**config.mk**
```make
export PLATFORM = asap7
export DESIGN_NAME = pc_fetch_unit
export DESIGN_NICKNAME = d
export VERILOG_FILES = /design/src/rtl/pc_fetch_unit.sv
export SDC_FILE = /design/constraint.sdc
export NUM_CORES = 1
export LEC_CHECK = 0
export BUFFER_PORTS_ARGS = -buffer_cell BUFx2_ASAP7_75t_R
export CORE_ASPECT_RATIO = 0.75
export CORE_MARGIN = 1.2
export CORE_UTILIZATION = 60
export CORNER = TC
export CTS_CLUSTER_DIAMETER = 30
export DETAILED_ROUTE_END_ITERATION = 8
export PLACE_DENSITY = 0.95
export SYNTH_ARGS = -nofsm -noshare
export SYNTH_HDL_FRONTEND = slang
export SYNTH_SLANG_ARGS = --single-unit
```
**constraint.sdc**
```tcl
# times in ps, capacitances in fF
create_clock -name clk -period 620 [get_ports clk]
set_clock_uncertainty 5 [all_clocks]
set_input_delay 124 -clock clk [delete_from_list [all_inputs] [get_ports clk]]
set_output_delay 124 -clock clk [all_outputs]
set_load 2 [all_outputs]
```
**src/rtl/pc_fetch_unit.sv**
```systemverilog
`default_nettype none
// ============================================================================
// Module      : pc_fetch_unit
// Description : Program-counter stage for instruction fetch. Holds the PC,
//               selects the next PC (sequential, jump or taken branch) and
//               freezes while instruction memory reports busywait. The
//               redirect controls seen when a stall begins are captured and
//               applied when the stall releases.
// Ports       : clk         - system clock, all state updates on posedge
//               reset       - synchronous active-high reset
//               busywait    - instruction memory not ready, freeze PC
//               jump        - unconditional jump for current instruction
//               branch      - beq-style conditional branch
//               zero        - ALU zero flag (branch taken when branch & zero)
//               offset      - signed word offset (OFF_W bits)
//               pc          - current fetch address
//               pc_plus4    - pc + 4, combinational
//               fetch_valid - pc is a valid fetch request this cycle
//               state       - debug FSM state: 0 BOOT, 1 RUN, 2 WAIT
// Revision    : 1.0 - initial release
// ============================================================================
module pc_fetch_unit #(
    parameter int                PC_W     = 32,
    parameter int                OFF_W    = 8,
    parameter logic [PC_W-1:0]   RESET_PC = '0
) (
    input  logic             clk,
    input  logic             reset,
    input  logic             busywait,
    input  logic             jump,
    input  logic             branch,
    input  logic             zero,
    input  logic [OFF_W-1:0] offset,
    output logic [PC_W-1:0]  pc,
    output logic [PC_W-1:0]  pc_plus4,
    output logic             fetch_valid,
    output logic [1:0]       state
);

    localparam logic [1:0]      c_BOOT = 2'd0;
    localparam logic [1:0]      c_RUN  = 2'd1;
    localparam logic [1:0]      c_WAIT = 2'd2;
    localparam logic [PC_W-1:0] c_FOUR = PC_W'(4);

    logic [1:0]       r_state;
    logic [1:0]       w_state_next;
    logic [PC_W-1:0]  r_pc;

    // Controls captured on the edge where a stall begins
    logic             r_jump;
    logic             r_branch;
    logic             r_zero;
    logic [OFF_W-1:0] r_offset;

    logic             w_fetch_valid;
    logic             w_pc_load;
    logic             w_capture;
    logic             w_use_stored;

    logic             w_jump;
    logic             w_branch;
    logic             w_zero;
    logic [OFF_W-1:0] w_offset;
    logic [PC_W-1:0]  w_off_sext;
    logic [PC_W-1:0]  w_off_bytes;
    logic [PC_W-1:0]  w_pc_plus4;
    logic [PC_W-1:0]  w_target;
    logic [PC_W-1:0]  w_next_pc;
    logic             w_take;

    // ------------------------------------------------------------------
    // FSM: state register
    // ------------------------------------------------------------------
    always_ff @(posedge clk) begin
        if (reset) begin
            r_state <= c_BOOT;
        end else begin
            r_state <= w_state_next;
        end
    end

    // ------------------------------------------------------------------
    // FSM: next-state logic
    // ------------------------------------------------------------------
    always_comb begin
        w_state_next = r_state;
        case (r_state)
            c_BOOT:  w_state_next = c_RUN;
            c_RUN:   if (busywait)  w_state_next = c_WAIT;
            c_WAIT:  if (!busywait) w_state_next = c_RUN;
            default: w_state_next = c_BOOT;
        endcase
    end

    // ------------------------------------------------------------------
    // FSM: output decode
    // ------------------------------------------------------------------
    always_comb begin
        w_fetch_valid = 1'b0;
        w_pc_load     = 1'b0;
        w_capture     = 1'b0;
        w_use_stored  = 1'b0;
        case (r_state)
            c_RUN: begin
                w_fetch_valid = 1'b1;
                w_capture     = busywait;
                w_pc_load     = !busywait;
            end
            c_WAIT: begin
                w_fetch_valid = 1'b1;
                w_use_stored  = 1'b1;
                w_pc_load     = !busywait;
            end
            default: begin
                w_fetch_valid = 1'b0;
            end
        endcase
    end

    // ------------------------------------------------------------------
    // Next-PC datapath. While waiting, decode may already show the next
    // instruction's controls, so the captured copy drives the redirect.
    // ------------------------------------------------------------------
    assign w_jump   = w_use_stored ? r_jump   : jump;
    assign w_branch = w_use_stored ? r_branch : branch;
    assign w_zero   = w_use_stored ? r_zero   : zero;
    assign w_offset = w_use_stored ? r_offset : offset;

    assign w_off_sext  = {{(PC_W-OFF_W){w_offset[OFF_W-1]}}, w_offset};
    assign w_off_bytes = {w_off_sext[PC_W-3:0], 2'b00};
    assign w_pc_plus4  = r_pc + c_FOUR;
    // Adds wrap modulo 2^PC_W by construction
    assign w_target    = w_pc_plus4 + w_off_bytes;
    assign w_take      = w_jump | (w_branch & w_zero);
    assign w_next_pc   = w_take ? w_target : w_pc_plus4;

    always_ff @(posedge clk) begin
        if (reset) begin
            r_pc <= RESET_PC;
        end else if (w_pc_load) begin
            r_pc <= w_next_pc;
        end
    end

    always_ff @(posedge clk) begin
        if (reset) begin
            r_jump   <= 1'b0;
            r_branch <= 1'b0;
            r_zero   <= 1'b0;
            r_offset <= '0;
        end else if (w_capture) begin
            r_jump   <= jump;
            r_branch <= branch;
            r_zero   <= zero;
            r_offset <= offset;
        end
    end

    assign pc          = r_pc;
    assign pc_plus4    = w_pc_plus4;
    assign fetch_valid = w_fetch_valid;
    assign state       = r_state;

endmodule
`default_nettype wire

```
**asap7_excerpts/config.mk**
```make
# Some lines of asap7/config.mk
# The design's config.mk overrides what is set with ?=.
export DONT_USE_CELLS          = *x1p*_ASAP7* *xp*_ASAP7*
export DONT_USE_CELLS          += SDF* ICG*
export IO_PLACER_H             ?= M4
export IO_PLACER_V             ?= M5
export MIN_ROUTING_LAYER       ?= M2
export MIN_CLK_ROUTING_LAYER   ?= M4
export MAX_ROUTING_LAYER       ?= M7
```
**asap7_excerpts/tech.lef**
```lef
# Some lines of asap7/lef/asap7_tech_1x_201209.lef
LAYER M1
  TYPE ROUTING ;
  DIRECTION VERTICAL ;
  PITCH 0.036 ;
  WIDTH 0.018 ;
END M1
LAYER M2
  TYPE ROUTING ;
  DIRECTION HORIZONTAL ;
  WIDTH 0.018 ;
  PITCH 0.045 0.036 ;
END M2
LAYER M3
  TYPE ROUTING ;
  DIRECTION VERTICAL ;
  PITCH 0.036 ;
  WIDTH 0.018 ;
END M3
LAYER M4
  TYPE ROUTING ;
  DIRECTION HORIZONTAL ;
  PITCH 0.048 ;
  WIDTH 0.024 ;
END M4
LAYER M5
  TYPE ROUTING ;
  DIRECTION VERTICAL ;
  PITCH 0.048 ;
  WIDTH 0.024 ;
END M5
LAYER M6
  TYPE ROUTING ;
  DIRECTION HORIZONTAL ;
  PITCH 0.064 ;
  WIDTH 0.032 ;
END M6
LAYER M7
  TYPE ROUTING ;
  DIRECTION VERTICAL ;
  PITCH 0.064 ;
  WIDTH 0.032 ;
  TYPE ROUTING ;
  DIRECTION VERTICAL ;
END M7
# Some lines of asap7/lef/asap7sc7p5t_28_R_1x_220121a.lef
SITE asap7sc7p5t
  CLASS CORE ;
  SIZE 0.054 BY 0.270 ;
END asap7sc7p5t
```
**asap7_excerpts/setRC.tcl**
```tcl
# Some lines of asap7/setRC.tcl
# Resistance in kohm and capacitance in fF, per um of wire. Final timing uses extracted values instead.
set_layer_rc -layer M2 -resistance 4.62311E-02 -capacitance 1.84542E-01
set_layer_rc -layer M3 -resistance 3.63251E-02 -capacitance 1.53955E-01
set_layer_rc -layer M4 -resistance 2.03083E-02 -capacitance 1.89434E-01
set_layer_rc -layer M5 -resistance 1.93005E-02 -capacitance 1.71593E-01
set_layer_rc -layer M6 -resistance 1.18619E-02 -capacitance 1.76146E-01
set_layer_rc -layer M7 -resistance 1.25311E-02 -capacitance 1.47030E-01
set_wire_rc -signal -resistance 3.23151E-02 -capacitance 1.73323E-01
set_wire_rc -clock -resistance 5.13971E-02 -capacitance 1.44549E-01
```
**asap7_excerpts/cells.lib**
```liberty
/* Parts of the Liberty data used for synthesis and timing (excerpt, values as in the source).
   Cells: for some kinds of gate, the type with the most total area after synthesis of run 1. It
   also covers part of the worst setup path after layout of run 1. Delay tables are given for some
   arcs of that path. Further tables are examples, with their first few index points only. All files
   have the units and conditions of the first. Everything else is left out. */
/* asap7/lib/NLDM/asap7sc7p5t_AO_RVT_TT_nldm_211120.lib.gz */
library (asap7sc7p5t_AO_RVT_TT_nldm_211120) {
  delay_model : table_lookup;
  capacitive_load_unit (1,ff);
  leakage_power_unit : "1pW";
  time_unit : "1ps";
  voltage_unit : "1V";
  input_threshold_pct_fall : 50;
  input_threshold_pct_rise : 50;
  nom_temperature : 25;
  nom_voltage : 0.7;
  output_threshold_pct_fall : 50;
  output_threshold_pct_rise : 50;
  slew_lower_threshold_pct_fall : 10;
  slew_lower_threshold_pct_rise : 10;
  slew_upper_threshold_pct_fall : 90;
  slew_upper_threshold_pct_rise : 90;
  operating_conditions (PVT_0P7V_25C) {
    process : 1;
    temperature : 25;
    voltage : 0.7;
  }
  cell (AO21x1_ASAP7_75t_R) {
    area : 0.08748;
    leakage_power () {
      value : 121.333;
    }
    pin (Y) {
      direction : output;
      function : "(A1 * A2) + (B)";
      max_capacitance : 46.08;
    }
    pin (A1) {
      direction : input;
      capacitance : 0.556025;
    }
    pin (A2) {
      direction : input;
      capacitance : 0.57002;
    }
    pin (B) {
      direction : input;
      capacitance : 0.570737;
    }
  }
}
/* asap7/lib/NLDM/asap7sc7p5t_INVBUF_RVT_TT_nldm_220122.lib.gz */
library (asap7sc7p5t_INVBUF_RVT_TT_nldm_211120) {
  lu_table_template (delay_template_7x7_x1) {
    variable_1 : input_net_transition;
    variable_2 : total_output_net_capacitance;
  }
  cell (INVx1_ASAP7_75t_R) {
    area : 0.04374;
    pin (Y) {
      direction : output;
      function : "!A";
      max_capacitance : 46.08;
      timing () {
        related_pin : "A";
        timing_sense : negative_unate;
        timing_type : combinational;
        cell_fall (delay_template_7x7_x1) {
          index_1 ("5, 10, 20, 40, 80, 160, 320");
          index_2 ("0.72, 1.44, 2.88, 5.76, 11.52, 23.04, 46.08");
          values ( \
            "6.00518, 8.39622, 13.0781, 22.4237, 41.1426, 78.379, 153.031", \
            "7.71302, 10.1596, 14.8368, 24.1492, 42.761, 80.0613, 154.617", \
            "10.1061, 13.3743, 18.4017, 27.697, 46.399, 83.5346, 158.105", \
            "13.269, 17.8226, 24.5832, 35.049, 53.655, 90.7296, 165.181", \
            "17.3575, 23.7179, 33.1966, 47.1425, 68.0362, 105.158, 179.514", \
            "22.5185, 31.2389, 44.3655, 63.7283, 92.1292, 134.491, 208.906", \
            "28.6074, 40.4989, 58.5851, 85.3283, 124.678, 182.428, 267.697" \
          );
        }
      }
    }
    pin (A) {
      direction : input;
      capacitance : 0.619928;
    }
  }
}
/* asap7/lib/NLDM/asap7sc7p5t_SEQ_RVT_TT_nldm_220123.lib */
library (asap7sc7p5t_SEQ_RVT_TT_nldm_220123) {
  power_lut_template (passive_power_template_7x1) {
    variable_1 : input_transition_time;
  }
  cell (DFFHQNx1_ASAP7_75t_R) {
    area : 0.2916;
    leakage_power () {
      value : 229.737;
    }
    pin (QN) {
      direction : output;
      function : "IQN";
      max_capacitance : 46.08;
    }
    pin (CLK) {
      direction : input;
      capacitance : 0.474736;
      internal_power () {
        when : "(!D * !QN)";
        fall_power (passive_power_template_7x1) {
          index_1 ("5, 10, 20");
          values ( \
            "0.573837, 0.570405, 0.564506" \
          );
        }
      }
    }
    pin (D) {
      direction : input;
      capacitance : 0.558822;
    }
    ff (IQN,IQNN) {
      clocked_on : "CLK";
      next_state : "!D";
    }
  }
}
/* asap7/lib/NLDM/asap7sc7p5t_SIMPLE_RVT_TT_nldm_211120.lib.gz */
library (asap7sc7p5t_SIMPLE_RVT_TT_nldm_211120) {
  lu_table_template (delay_template_7x7_x1) {
    variable_1 : input_net_transition;
    variable_2 : total_output_net_capacitance;
  }
  cell (AND5x1_ASAP7_75t_R) {
    area : 0.11664;
    pin (Y) {
      direction : output;
      function : "(A * B * C * D * E)";
      max_capacitance : 368.64;
      timing () {
        related_pin : "E";
        timing_sense : positive_unate;
        timing_type : combinational;
        cell_rise (delay_template_7x7_x1) {
          index_1 ("5, 10, 20, 40, 80, 160, 320");
          index_2 ("5.76, 11.52, 23.04, 46.08, 92.16, 184.32, 368.64");
          values ( \
            "60.6385, 84.1885, 129.857, 220.712, 402.285, 765.358, 1491.16", \
            "61.6169, 85.1596, 130.832, 221.673, 403.258, 766.331, 1492.13", \
            "63.2084, 86.7433, 132.407, 223.264, 404.848, 767.922, 1493.72", \
            "65.7611, 89.3145, 134.986, 225.854, 407.423, 770.498, 1496.3", \
            "69.8445, 93.4479, 139.169, 230.035, 411.609, 774.541, 1500.48", \
            "75.2529, 99.0913, 145.077, 236.026, 417.502, 780.467, 1506.36", \
            "82.703, 106.835, 152.879, 243.945, 425.784, 788.803, 1514.52" \
          );
        }
      }
    }
    pin (A) {
      direction : input;
      capacitance : 0.515454;
    }
    pin (B) {
      direction : input;
      capacitance : 0.467662;
    }
    pin (C) {
      direction : input;
      capacitance : 0.466734;
    }
    pin (D) {
      direction : input;
      capacitance : 0.468173;
    }
    pin (E) {
      direction : input;
      capacitance : 0.505024;
    }
  }
  cell (OR2x2_ASAP7_75t_R) {
    area : 0.08748;
    pin (Y) {
      direction : output;
      function : "(A) + (B)";
      max_capacitance : 92.16;
      timing () {
        related_pin : "A";
        timing_sense : positive_unate;
        timing_type : combinational;
        cell_rise (delay_template_7x7_x1) {
          index_1 ("5, 10, 20, 40, 80, 160, 320");
          index_2 ("1.44, 2.88, 5.76, 11.52, 23.04, 46.08, 92.16");
          values ( \
            "18.6901, 22.0981, 28.1946, 39.828, 62.7458, 108.406, 199.599", \
            "20.4722, 23.8963, 29.9956, 41.6585, 64.5177, 110.19, 201.386", \
            "23.8738, 27.2537, 33.3505, 44.9818, 67.9109, 113.58, 204.769", \
            "29.8404, 33.2585, 39.3659, 51.0192, 73.9424, 119.623, 210.833", \
            "38.0545, 41.5903, 47.7519, 59.4375, 82.4002, 128.119, 219.318", \
            "49.3226, 53.1537, 59.5114, 71.1667, 94.0914, 140.148, 231.045", \
            "64.564, 68.8534, 75.5982, 87.3846, 110.06, 155.715, 246.854" \
          );
        }
      }
    }
    pin (A) {
      direction : input;
      capacitance : 0.506717;
    }
    pin (B) {
      direction : input;
      capacitance : 0.520764;
    }
  }
  cell (XNOR2x2_ASAP7_75t_R) {
    area : 0.16038;
    leakage_power () {
      value : 236.537;
    }
    pin (Y) {
      direction : output;
      function : "(A * B) + (!A * !B)";
      max_capacitance : 92.16;
    }
    pin (A) {
      direction : input;
      capacitance : 0.972655;
    }
    pin (B) {
      direction : input;
      capacitance : 0.940348;
    }
  }
}
```
# The excerpt's cells in the synthesized netlist of run 1
[synth_cells_by_type] cell_type="DFFHQNx1" n=43 area_um2=12.539
[synth_cells_by_type] cell_type="XNOR2x2" n=54 area_um2=8.661
[synth_cells_by_type] cell_type="AO21x1" n=51 area_um2=4.461
[synth_cells_by_type] cell_type="INVx1" n=60 area_um2=2.624
[synth_cells_by_type] cell_type="OR2x2" n=16 area_um2=1.400
[synth_cells_by_type] cell_type="AND5x1" n=6 area_um2=0.700
[synth_cells_by_type] cell_type="other types (40)" n=457 area_um2=48.289
[synth_cells_by_type] cell_type="all cells" n=687 area_um2=78.674

# Cell delays on the worst setup path of the routed design of run 1
# Extracted parasitics: loads include the wires, and delays are computed at the effective capacitance, not at the whole load.
[layout_launch] path_type="register to output" launch_clock_arrival_ps=60.2
[layout_arcs] cell_type="DFFHQNx1" arc="CLK -> QN" edges="rise -> fall" wire_delay_in_ps=0.0 in_slew_ps=27.9 fanout=7 output_load_fF=5.12 cell_delay_ps=75.5
[layout_arcs] cell_type="OR4x2" arc="B -> Y" edges="fall -> fall" wire_delay_in_ps=0.5 in_slew_ps=51.5 fanout=16 output_load_fF=14.43 cell_delay_ps=81.4
[layout_arcs] cell_type="OR4x1" arc="B -> Y" edges="fall -> fall" wire_delay_in_ps=2.4 in_slew_ps=66.1 fanout=2 output_load_fF=1.32 cell_delay_ps=50.4
[layout_arcs] cell_type="BUFx3" arc="A -> Y" edges="fall -> fall" wire_delay_in_ps=0.1 in_slew_ps=19.3 fanout=8 output_load_fF=7.36 cell_delay_ps=29.0
[layout_arcs] cell_type="NOR2x2" arc="A -> Y" edges="fall -> rise" wire_delay_in_ps=1.3 in_slew_ps=22.6 fanout=7 output_load_fF=5.40 cell_delay_ps=22.1
[layout_arcs] cell_type="AND5x1" arc="E -> Y" edges="rise -> rise" wire_delay_in_ps=0.3 in_slew_ps=34.6 fanout=5 output_load_fF=4.64 cell_delay_ps=60.3
[layout_arcs] cell_type="OR2x2" arc="A -> Y" edges="rise -> rise" wire_delay_in_ps=0.3 in_slew_ps=51.1 fanout=5 output_load_fF=3.94 cell_delay_ps=37.7
[layout_arcs] cell_type="INVx1" arc="A -> Y" edges="rise -> fall" wire_delay_in_ps=0.1 in_slew_ps=22.8 fanout=2 output_load_fF=1.30 cell_delay_ps=13.3
[layout_arcs] cell_type="BUFx2" arc="A -> Y" edges="fall -> fall" wire_delay_in_ps=0.1 in_slew_ps=14.4 fanout=1 output_load_fF=2.18 cell_delay_ps=23.2
[layout_capture] arrival_time_ps=458.4 t_required_ps=491.0 path_slack_ps=32.6

==> impl_metrics.json, run 1 <==
{
  "vdd_drop_max_mv": 1.54,
  "syn2layout_area_growth_pct": 7.78,
  "relSlewSlack_pct": 32.8,
  "cellPowerDensity_nw_per_um2": 4530,
  "crit_arrival_ps": 458,
  "insertion_delay_ps": 62,
  "yosys.cell_types.count": 46,
  "post_drt_wl_per_cell_um": 2.32,
  "r2r_start": "pc[3]$_SDFFE_PP0P_",
  "io_pins": 81,
  "crit_required_ps": 491,
  "max_stage_delay_ps": 81,
  "port_buffers": 76,
  "tns_ps": 0,
  "rr_worst_depth": 12,
  "cp.depth": 8,
  "path_cells": "OR4x2 > OR4x1 > BUFx3 > NOR2x2 > AND5x1 > OR2x2 > INVx1 > BUFx2",
  "yosys_warnings": 1,
  "ys_seq_elements": 43,
  "tightestPinTransition_ps": 215,
  "clk_pin_slew_ps": 30,
  "report.final.setup_viol": 0,
  "r2r-end": "pc[31]$_SDFFE_PP0P_",
  "cts_resized": 0,
  "nets": 753,
  "p_switching_mw": 0.159,
  "wl_mm": 1.88,
  "worstHoldStart": "pc[21]$_SDFFE_PP0P_",
  "slowest_stage": "OR4x2",
  "place_congestion": 0.595,
  "synthCells": 687,
  "cts_tree": "built",
  "cts_sinks": 43,
  "firstDrtPassIters": 4,
  "comb_power_share_pct": 58.4,
  "synth-seq-area-share_pct": 15.9,
  "utilization_pct": 66.2,
  "synth_area_um2": 78.7,
  "endpoint_kind": "primary output",
  "viasPerCell": 8.35,
  "synth_ff_type": "DFFHQNx1",
  "grt.overflow.total": 0,
  "power_leakage_nw": 72.4,
  "finalHoldViolations": 0,
  "final_cell_mix": "BUFx2, INVx1, XNOR2x2, AO21x1, DFFHQNx1",
  "drtAntennaViolNets": 0,
  "ff2ff_setup_slack_ps": 63,
  "critPathMaxFanout": 16,
  "status": "completed",
  "period_share_pct": 94.7,
  "start_util_pct": 61.4,
  "cap_violations": 0,
  "p_int_mw": 0.224,
  "fp.dieH_um": 12.3,
  "dieWidth_um": 15.6,
  "cts_hold_buf": 0,
  "root_buffer": "BUFx4",
  "drc": 0,
  "seqPwrFrac_pct": 27.1,
  "cts_max_level": 2,
  "start_kind": "register",
  "hold_path_depth": 2,
  "hpwl_mm": 1.41,
  "report.final.slew_viol_count": 0,
  "drive_gt1_share_pct": 40.3,
  "cp_top_family": "simple AND/OR/NAND/NOR gates",
  "rsz0062_at_grt": "no",
  "grt_max_degree": 37,
  "critPathKind": "reg2out",
  "min_to": "pc[21]$_SDFFE_PP0P_",
  "cp_num_buf_inv": 3,
  "syn_area_per_cell_um2": 0.115,
  "die_area_um2": 192,
  "max_freq_ghz": 1.70,
  "async_flop_share_pct": 0,
  "antenna_cells": 0,
  "num_rows": 36,
  "clockBufferDepth": 2,
  "num_vias": 6774,
  "grt_pass1_wl_mm": 2.98,
  "cts_buffers": 5,
  "min_period_ps": 587,
  "final_common_cell": "BUFx2",
  "drtIter0Drc": 201,
  "grt_usage_pct": 11.8,
  "grt_pass1_vias": 6111,
  "p_clk_share_pct": 14.5,
  "hold_path.class": "reg2reg",
  "post-cts-setup-buffer-count": 0,
  "core_um2": 128,
  "swShare_pct": 41.5
}
[power groups by stage]
| stage | Sequential (mW) | Combinational, mW | Clock [mW] |
|---|---|---|---|
| global placement | 0.107 | 0.219 | 0 |
| floorplan | 0.105 | 0.192 | 0 |
| finish | 0.104 | 0.224 | 0.0556 |
| CTS | 0.104 | 0.222 | 0.0556 |
| detailed placement | 0.107 | 0.221 | 0 |
| global route | 0.105 | 0.233 | 0.0584 |
[how the worst max path moves through the flow]
| stage | startpoint | end | slack [ps] |
|---|---|---|---|
| floorplan | pc[2]$_SDFFE_PP0P_ | pc[31]$_SDFFE_PP0P_ | 84 |
| global placement | offset[0] | pc[22]$_SDFFE_PP0P_ | 76 |
| detailed placement | offset[0] | pc[22]$_SDFFE_PP0P_ | 70 |
| CTS | pc[3]$_SDFFE_PP0P_ | pc_plus4[30] | 37 |
| global route | pc[4]$_SDFFE_PP0P_ | pc_plus4[29] | 23 |
| finish | pc[3]$_SDFFE_PP0P_ | pc_plus4[29] | 33 |
[Yosys cell counts (3+ instances only)]
library cell | n | share of area (%)
XNOR2x2 | 54 | 11
NAND2x1 | 41 | 4.6
AO32x1 | 10 | 1.5
OR4x1 | 28 | 3.6
AND2x2 | 36 | 4.0
OR3x1 | 41 | 4.6
MAJx2 | 3 | 0.50
OA211x2 | 30 | 4.4
AO21x1 | 51 | 5.7
AND5x1 | 6 | 0.89
DFFHQNx1 | 43 | 16
BUFx3 | 4 | 0.44
OR2x2 | 16 | 1.8
AND4x1 | 18 | 2.3
AO221x1 | 6 | 1.1
INVx2 | 7 | 0.52
AO22x1 | 3 | 0.50
AOI21x1 | 19 | 2.8
NAND3x1 | 6 | 1.2
OR5x1 | 5 | 0.74
XOR2x2 | 4 | 0.82
NOR2x1 | 23 | 2.6
OAI21x1 | 17 | 2.5
OA31x2 | 7 | 1.9
AOI211x1 | 15 | 3.3
AND3x1 | 38 | 4.2
INVx1 | 60 | 3.3
BUFx2 | 39 | 3.6
AO31x2 | 5 | 1.5
OA21x2 | 27 | 3.5
NOR3x1 | 4 | 0.82
[kinds of logic (layout without fill, tap and decap cells)]
logic type,after synthesis,after routing,share of synthesized area [%]
adders and majority gates,4,4,0.760
buffers and inverters,116,165,8.69
DFF,43,43,15.9
xor gates and xnor gates,60,60,12.3
and+or+nand+nor,269,269,32.7
other,1,4,0.0556
AOI/OAI and AO/OA,194,194,29.6
[area by class of cell]
cell class	count	area, µm²
repair buffers	86	6.47
fillers	641	43.3
well taps	72	2.10
flip-flops and latches	43	12.5
clock inverters	2	0.175
inverters	71	3.35
multi-input cells	527	59.3
clock buffers	6	0.714
tie cells	4	0.175
[registers in the layout, indices dropped and copies added, names as in the netlist]
register and count:
pc 30, r_branch 1, r_jump 1, r_offset 8
r_zero 1, state 2
[through the flow]
stage          setup WS (ps)  power [mW]  cell area (µm²)  hold slack (ps)  instances
3_3_place_gp            75.6       0.326             83.9             64.5        803
4_1_cts                 36.9       0.382             84.8             66.0        811
3_5_place_dp            69.8       0.329             83.9             65.2        803
2_1_floorplan           84.1       0.297             78.8             62.1        690
5_1_grt                 22.7       0.396             84.8             68.6        811
6_report                32.6       0.384             84.8             66.1        811
[layer usage]
metal,wire [µm],track usage (%),vias to the layer above
M7,0,0,-
M6,0,0,0
M5,68,2.88,0
M4,262,3.17,77
M3,867,22.9,614
M2,683,28.2,3531
M1,-,-,2552
[worst register-to-register path: stages, from the launching register on]
cell and delay [ps]:
DFFHQNx1 76, OR4x2 82, OR4x1 53, BUFx3 29, NOR2x2 23, AND5x1 61
XNOR2x2 49, OA21x2 27, OR4x1 38, OR2x2 29, AND5x2 32, OR4x1 38
AND3x2 18
Note: power is estimated with default switching activity, not from simulation.
==> inputs of run 2 (changes only) <==
--- a/config.mk
+++ b/config.mk
@@ -13,6 +13,7 @@
 export CTS_CLUSTER_DIAMETER = 30
 export DETAILED_ROUTE_END_ITERATION = 8
 export PLACE_DENSITY = 0.95
+export REMOVE_ABC_BUFFERS = 1
 export SYNTH_ARGS = -nofsm -noshare
 export SYNTH_HDL_FRONTEND = slang
 export SYNTH_SLANG_ARGS = --single-unit
==> impl_metrics.json, run 2 (synthesis results as in run 1) <==
{
  "endpoint_kind": "primary output",
  "io_pins": 81,
  "max_stage_delay_ps": 78,
  "insertion_delay_ps": 61,
  "drtAntennaViolNets": 0,
  "clk_pin_slew_ps": 30,
  "crit_required_ps": 491,
  "post_drt_wl_per_cell_um": 2.38,
  "grt_usage_pct": 11.9,
  "tightestPinTransition_ps": 218,
  "critPathMaxFanout": 16,
  "grt_max_degree": 37,
  "cts_hold_buf": 0,
  "slowest_stage": "OR4x2",
  "cts_sinks": 43,
  "grt_pass1_wl_mm": 3.02,
  "start_kind": "register",
  "die_area_um2": 192,
  "drtIter0Drc": 255,
  "period_share_pct": 95.2,
  "tns_ps": 0,
  "place_congestion": 0.591,
  "r2r_start": "pc[3]$_SDFFE_PP0P_",
  "rr_worst_depth": 12,
  "start_util_pct": 61.4,
  "hold_path.class": "reg2reg",
  "finalHoldViolations": 0,
  "rsz0062_at_grt": "no",
  "wl_mm": 1.93,
  "power_leakage_nw": 72.3,
  "cts_max_level": 2,
  "r2r-end": "pc[31]$_SDFFE_PP0P_",
  "final_common_cell": "BUFx2",
  "final_cell_mix": "BUFx2, INVx1, XNOR2x2, AO21x1, DFFHQNx1",
  "cp.depth": 8,
  "nets": 753,
  "relSlewSlack_pct": 31.8,
  "min_period_ps": 590,
  "crit_arrival_ps": 461,
  "cts_resized": 0,
  "cp_top_family": "simple AND/OR/NAND/NOR gates",
  "antenna_cells": 0,
  "path_cells": "OR4x2 > OR4x1 > BUFx3 > NOR2x2 > AND5x1 > OR2x2 > INVx1 > BUFx2",
  "drive_gt1_share_pct": 40.3,
  "num_vias": 7002,
  "firstDrtPassIters": 4,
  "num_rows": 36,
  "dpl_cell_area_um2": 83.9,
  "grt_pass1_vias": 6165,
  "cellPowerDensity_nw_per_um2": 4530,
  "fp.dieH_um": 12.3,
  "core_um2": 128,
  "viasPerCell": 8.63,
  "multi_input_area_um2": 59.3,
  "report.final.setup_viol": 0,
  "clockBufferDepth": 2,
  "root_buffer": "BUFx4",
  "finalInstanceArea_um2": 84.8,
  "setup.worst_path.start": "pc[3]$_SDFFE_PP0P_",
  "max_freq_ghz": 1.69,
  "num-fill-cells": 685,
  "grt.overflow.total": 0,
  "cts_buffers": 5,
  "cp_num_buf_inv": 3,
  "critPathKind": "reg2out",
  "hpwl_mm": 1.46,
  "syn2layout_area_growth_pct": 7.80,
  "cap_violations": 0,
  "crit_end": "pc_plus4[29]",
  "regArea_um2": 12.5,
  "port_buffers": 76,
  "drc": 0,
  "status": "completed",
  "report.final.slew_viol_count": 0,
  "cts_tree": "built",
  "ff2ff_setup_slack_ps": 54,
  "post-cts-setup-buffer-count": 0,
  "vdd_drop_max_mv": 1.32,
  "largest_register_ff_count": 30,
  "dieWidth_um": 15.6
}
run 2: changes by cell type in the layout (fill, tap and decap cells not counted):
cell | previous run | this run
BUFx4f | 0 | 1
INVx5 | 1 | 0
run 2: area by class of cell:
type / count / area share, %
multi-input cells: 527 / 69.9
flip-flops and latches: 43 / 14.8
repair buffers: 86 / 7.63
inverters: 71 / 3.95
well taps: 72 / 2.48
clock buffers: 7 / 0.980
tie cells: 4 / 0.206
clock inverters: 1 / 0.0860
run 2: power breakdown:
part           leakage (nW)  switching, mW  internal (mW)
Clock                  1.12         0.0302         0.0250
Combinational          61.6          0.118          0.108
Sequential             9.63         0.0101         0.0937
run 2: stage by stage:
stage          setup WS [ps]  std cells  hold WS [ps]  util, %  total power, mW
2_1_floorplan           17.9        645          62.0        -            0.291
5_1_grt                 16.5        811          69.7     66.2            0.396
3_5_place_dp            66.2        803          66.5     65.5            0.330
6_report                29.6        811          66.6     66.2            0.384
3_3_place_gp            75.3        803          64.0     65.5            0.327
4_1_cts                 36.2        811          66.1     66.2            0.383
run 2: worst register-to-register path, stage by stage, from the launching register on:
cell      delay [ps]
DFFHQNx1          76
OR4x2             79
OR4x1             57
BUFx3             30
NOR2x2            25
AND5x1            61
XNOR2x2           48
OA21x2            27
OR4x1             38
OR2x2             29
AND5x2            32
OR4x1             38
AND3x2            19
run 2: worst min path at each step:
stage | depth (start not counted) | end | from
final | 2 | pc[21]$_SDFFE_PP0P_ | pc[21]$_SDFFE_PP0P_
after global routing | 2 | pc[21]$_SDFFE_PP0P_ | pc[21]$_SDFFE_PP0P_
after CTS | 2 | pc[21]$_SDFFE_PP0P_ | pc[21]$_SDFFE_PP0P_
after detailed placement | 2 | pc[21]$_SDFFE_PP0P_ | pc[21]$_SDFFE_PP0P_
after global placement | 2 | pc[21]$_SDFFE_PP0P_ | pc[21]$_SDFFE_PP0P_
after floorplan | 2 | pc[21]$_SDFFE_PP0P_ | pc[21]$_SDFFE_PP0P_
run 2: metal layers:
| metal | vias up | routed length, µm | track usage (%) |
|---|---|---|---|
| M7 | - | 0 | 0 |
| M6 | 0 | 0 | 0 |
| M5 | 0 | 44 | 1.82 |
| M4 | 67 | 322 | 4.30 |
| M3 | 647 | 887 | 23.2 |
| M2 | 3736 | 679 | 28.5 |
| M1 | 2552 | - | - |
==> inputs of run 3 (changes only) <==
--- a/config.mk
+++ b/config.mk
@@ -10,6 +10,7 @@
 export CORE_MARGIN = 1.2
 export CORE_UTILIZATION = 60
 export CORNER = TC
+export CTS_BUF_LIST = BUFx4_ASAP7_75t_R BUFx8_ASAP7_75t_R
 export CTS_CLUSTER_DIAMETER = 30
 export DETAILED_ROUTE_END_ITERATION = 8
 export PLACE_DENSITY = 0.95
==> impl_metrics.json, run 3 (synthesis results as in run 1) <==
{
  "status": "completed",
  "critPathMaxFanout": 16,
  "grt_pass1_wl_mm": 3.03,
  "hpwl_mm": 1.46,
  "relSlewSlack_pct": 33.2,
  "cellPowerDensity_nw_per_um2": 4500,
  "tns_ps": 0,
  "wl_mm": 1.94,
  "port_buffers": 76,
  "worstHoldStart": "pc[21]$_SDFFE_PP0P_",
  "insertion_delay_ps": 61,
  "fp.dieH_um": 12.3,
  "largest_register_ff_count": 30,
  "start_util_pct": 61.4,
  "grt_max_degree": 37,
  "dpl_cell_area_um2": 83.9,
  "min_to": "pc[21]$_SDFFE_PP0P_",
  "wl_m3_um": 887,
  "nets": 753,
  "report.final.setup_viol": 0,
  "crit_required_ps": 491,
  "power_leakage_nw": 72.2,
  "clk_pin_slew_ps": 29,
  "post_drt_wl_per_cell_um": 2.39,
  "critPathKind": "reg2out",
  "cts_max_level": 2,
  "vdd_drop_max_mv": 1.34,
  "endpoint_kind": "primary output",
  "io_pins": 81,
  "slowest_stage": "OR4x2",
  "report.final.slew_viol_count": 0,
  "cp_top_family": "simple AND/OR/NAND/NOR gates",
  "period_share_pct": 95.3,
  "rr_worst_depth": 12,
  "start_kind": "register",
  "r2r_start": "pc[3]$_SDFFE_PP0P_",
  "max_stage_delay_ps": 79,
  "crit_arrival_ps": 462,
  "drive_gt1_share_pct": 40.3,
  "drc": 0,
  "die_area_um2": 192,
  "hold_path_depth": 2,
  "core_um2": 128,
  "grt_usage_pct": 11.9,
  "path_cells": "OR4x2 > OR4x1 > BUFx3 > NOR2x2 > AND5x1 > OR2x2 > INVx1 > BUFx2",
  "finalInstanceArea_um2": 84.7,
  "firstDrtPassIters": 4,
  "grt.overflow.total": 0,
  "antenna_cells": 0,
  "max_freq_ghz": 1.69,
  "drtIter0Drc": 235,
  "final_cell_mix": "BUFx2, INVx1, XNOR2x2, AO21x1, DFFHQNx1",
  "viasPerCell": 8.64,
  "cp_num_buf_inv": 3,
  "cts_buffers": 5,
  "cts_resized": 0,
  "tightestPinTransition_ps": 214,
  "cts_sinks": 43,
  "cts_hold_buf": 0,
  "cap_violations": 0,
  "num_vias": 7009,
  "root_buffer": "BUFx4",
  "final_common_cell": "BUFx2",
  "grt_pass1_vias": 6176,
  "cts_tree": "built",
  "m2_length_um": 677,
  "min_period_ps": 591,
  "num-fill-cells": 688,
  "finalHoldViolations": 0,
  "hold_path.class": "reg2reg",
  "clockBufferDepth": 2,
  "place_congestion": 0.591,
  "post-cts-setup-buffer-count": 0,
  "dieWidth_um": 15.6,
  "rsz0062_at_grt": "no",
  "drtAntennaViolNets": 0,
  "num_rows": 36,
  "ff2ff_setup_slack_ps": 55,
  "m4WireLength_um": 331,
  "syn2layout_area_growth_pct": 7.69,
  "r2r-end": "pc[31]$_SDFFE_PP0P_"
}
[run 3: cell count changes in the layout (fill, tap and decap cells not counted)]
| cell | previous run | this run |
|---|---|---|
| BUFx10 | 1 | 0 |
| BUFx4f | 1 | 0 |
| BUFx8 | 0 | 1 |
| INVx2 | 7 | 8 |
[run 3: per-stage QoR]
stage	cells	worst slack [ps]	util [%]	total power, mW	hold slack, ps
after global routing	811	16.3	66.2	0.392	69.8
after CTS	811	36.3	66.2	0.379	66.1
after detailed placement	803	66.2	65.5	0.330	66.5
final	811	28.9	66.2	0.381	66.3
after global placement	803	75.3	65.5	0.327	64.0
after floorplan	645	17.9	-	0.291	62.0
[run 3: worst max path at each step]
stage	start	end	slack [ps]	depth (start not counted)
floorplan	state[1]$_SDFFE_PP0P_	pc[17]$_SDFFE_PP0P_	18	11
global placement	offset[0]	pc[14]$_SDFFE_PP0P_	75	13
detailed placement	offset[0]	pc[14]$_SDFFE_PP0P_	66	13
CTS	pc[3]$_SDFFE_PP0P_	pc_plus4[29]	36	8
global route	pc[4]$_SDFFE_PP0P_	pc_plus4[29]	16	8
finish	pc[3]$_SDFFE_PP0P_	pc_plus4[29]	29	8
[run 3: tightest hold or removal path: cells and delay by family (launching register included)]
kind | cells | cell delay [ps]
flip-flops | 1 | 59
AO/OA/AOI/OAI | 2 | 30
[run 3: per-layer routing]
layer / track usage [%] / share of wire, % / up-vias
M1: - / - / 2552
M2: 28.6 / 35 / 3748
M3: 23.2 / 46 / 644
M4: 4.26 / 17 / 65
M5: 1.82 / 2.2 / 0
M6: 0 / 0 / 0
M7: 0 / 0 / -
[run 3: final cells by class]
class                   count  area, µm²  share of cell area (%)
well taps                  72       2.10                    2.48
clock inverters             2      0.131                   0.155
flip-flops and latches     43       12.5                    14.8
clock buffers               6      0.685                   0.809
repair buffers             86       6.47                    7.64
inverters                  71       3.35                    3.96
tie cells                   4      0.175                   0.207
multi-input cells         527       59.3                    70.0
[run 3: power by group]
| group | switching (mW) | internal, mW |
|---|---|---|
| clock | 0.0305 | 0.0211 |
| sequential | 0.0101 | 0.0937 |
| combinational | 0.118 | 0.108 |
| total | 0.158 | 0.223 |
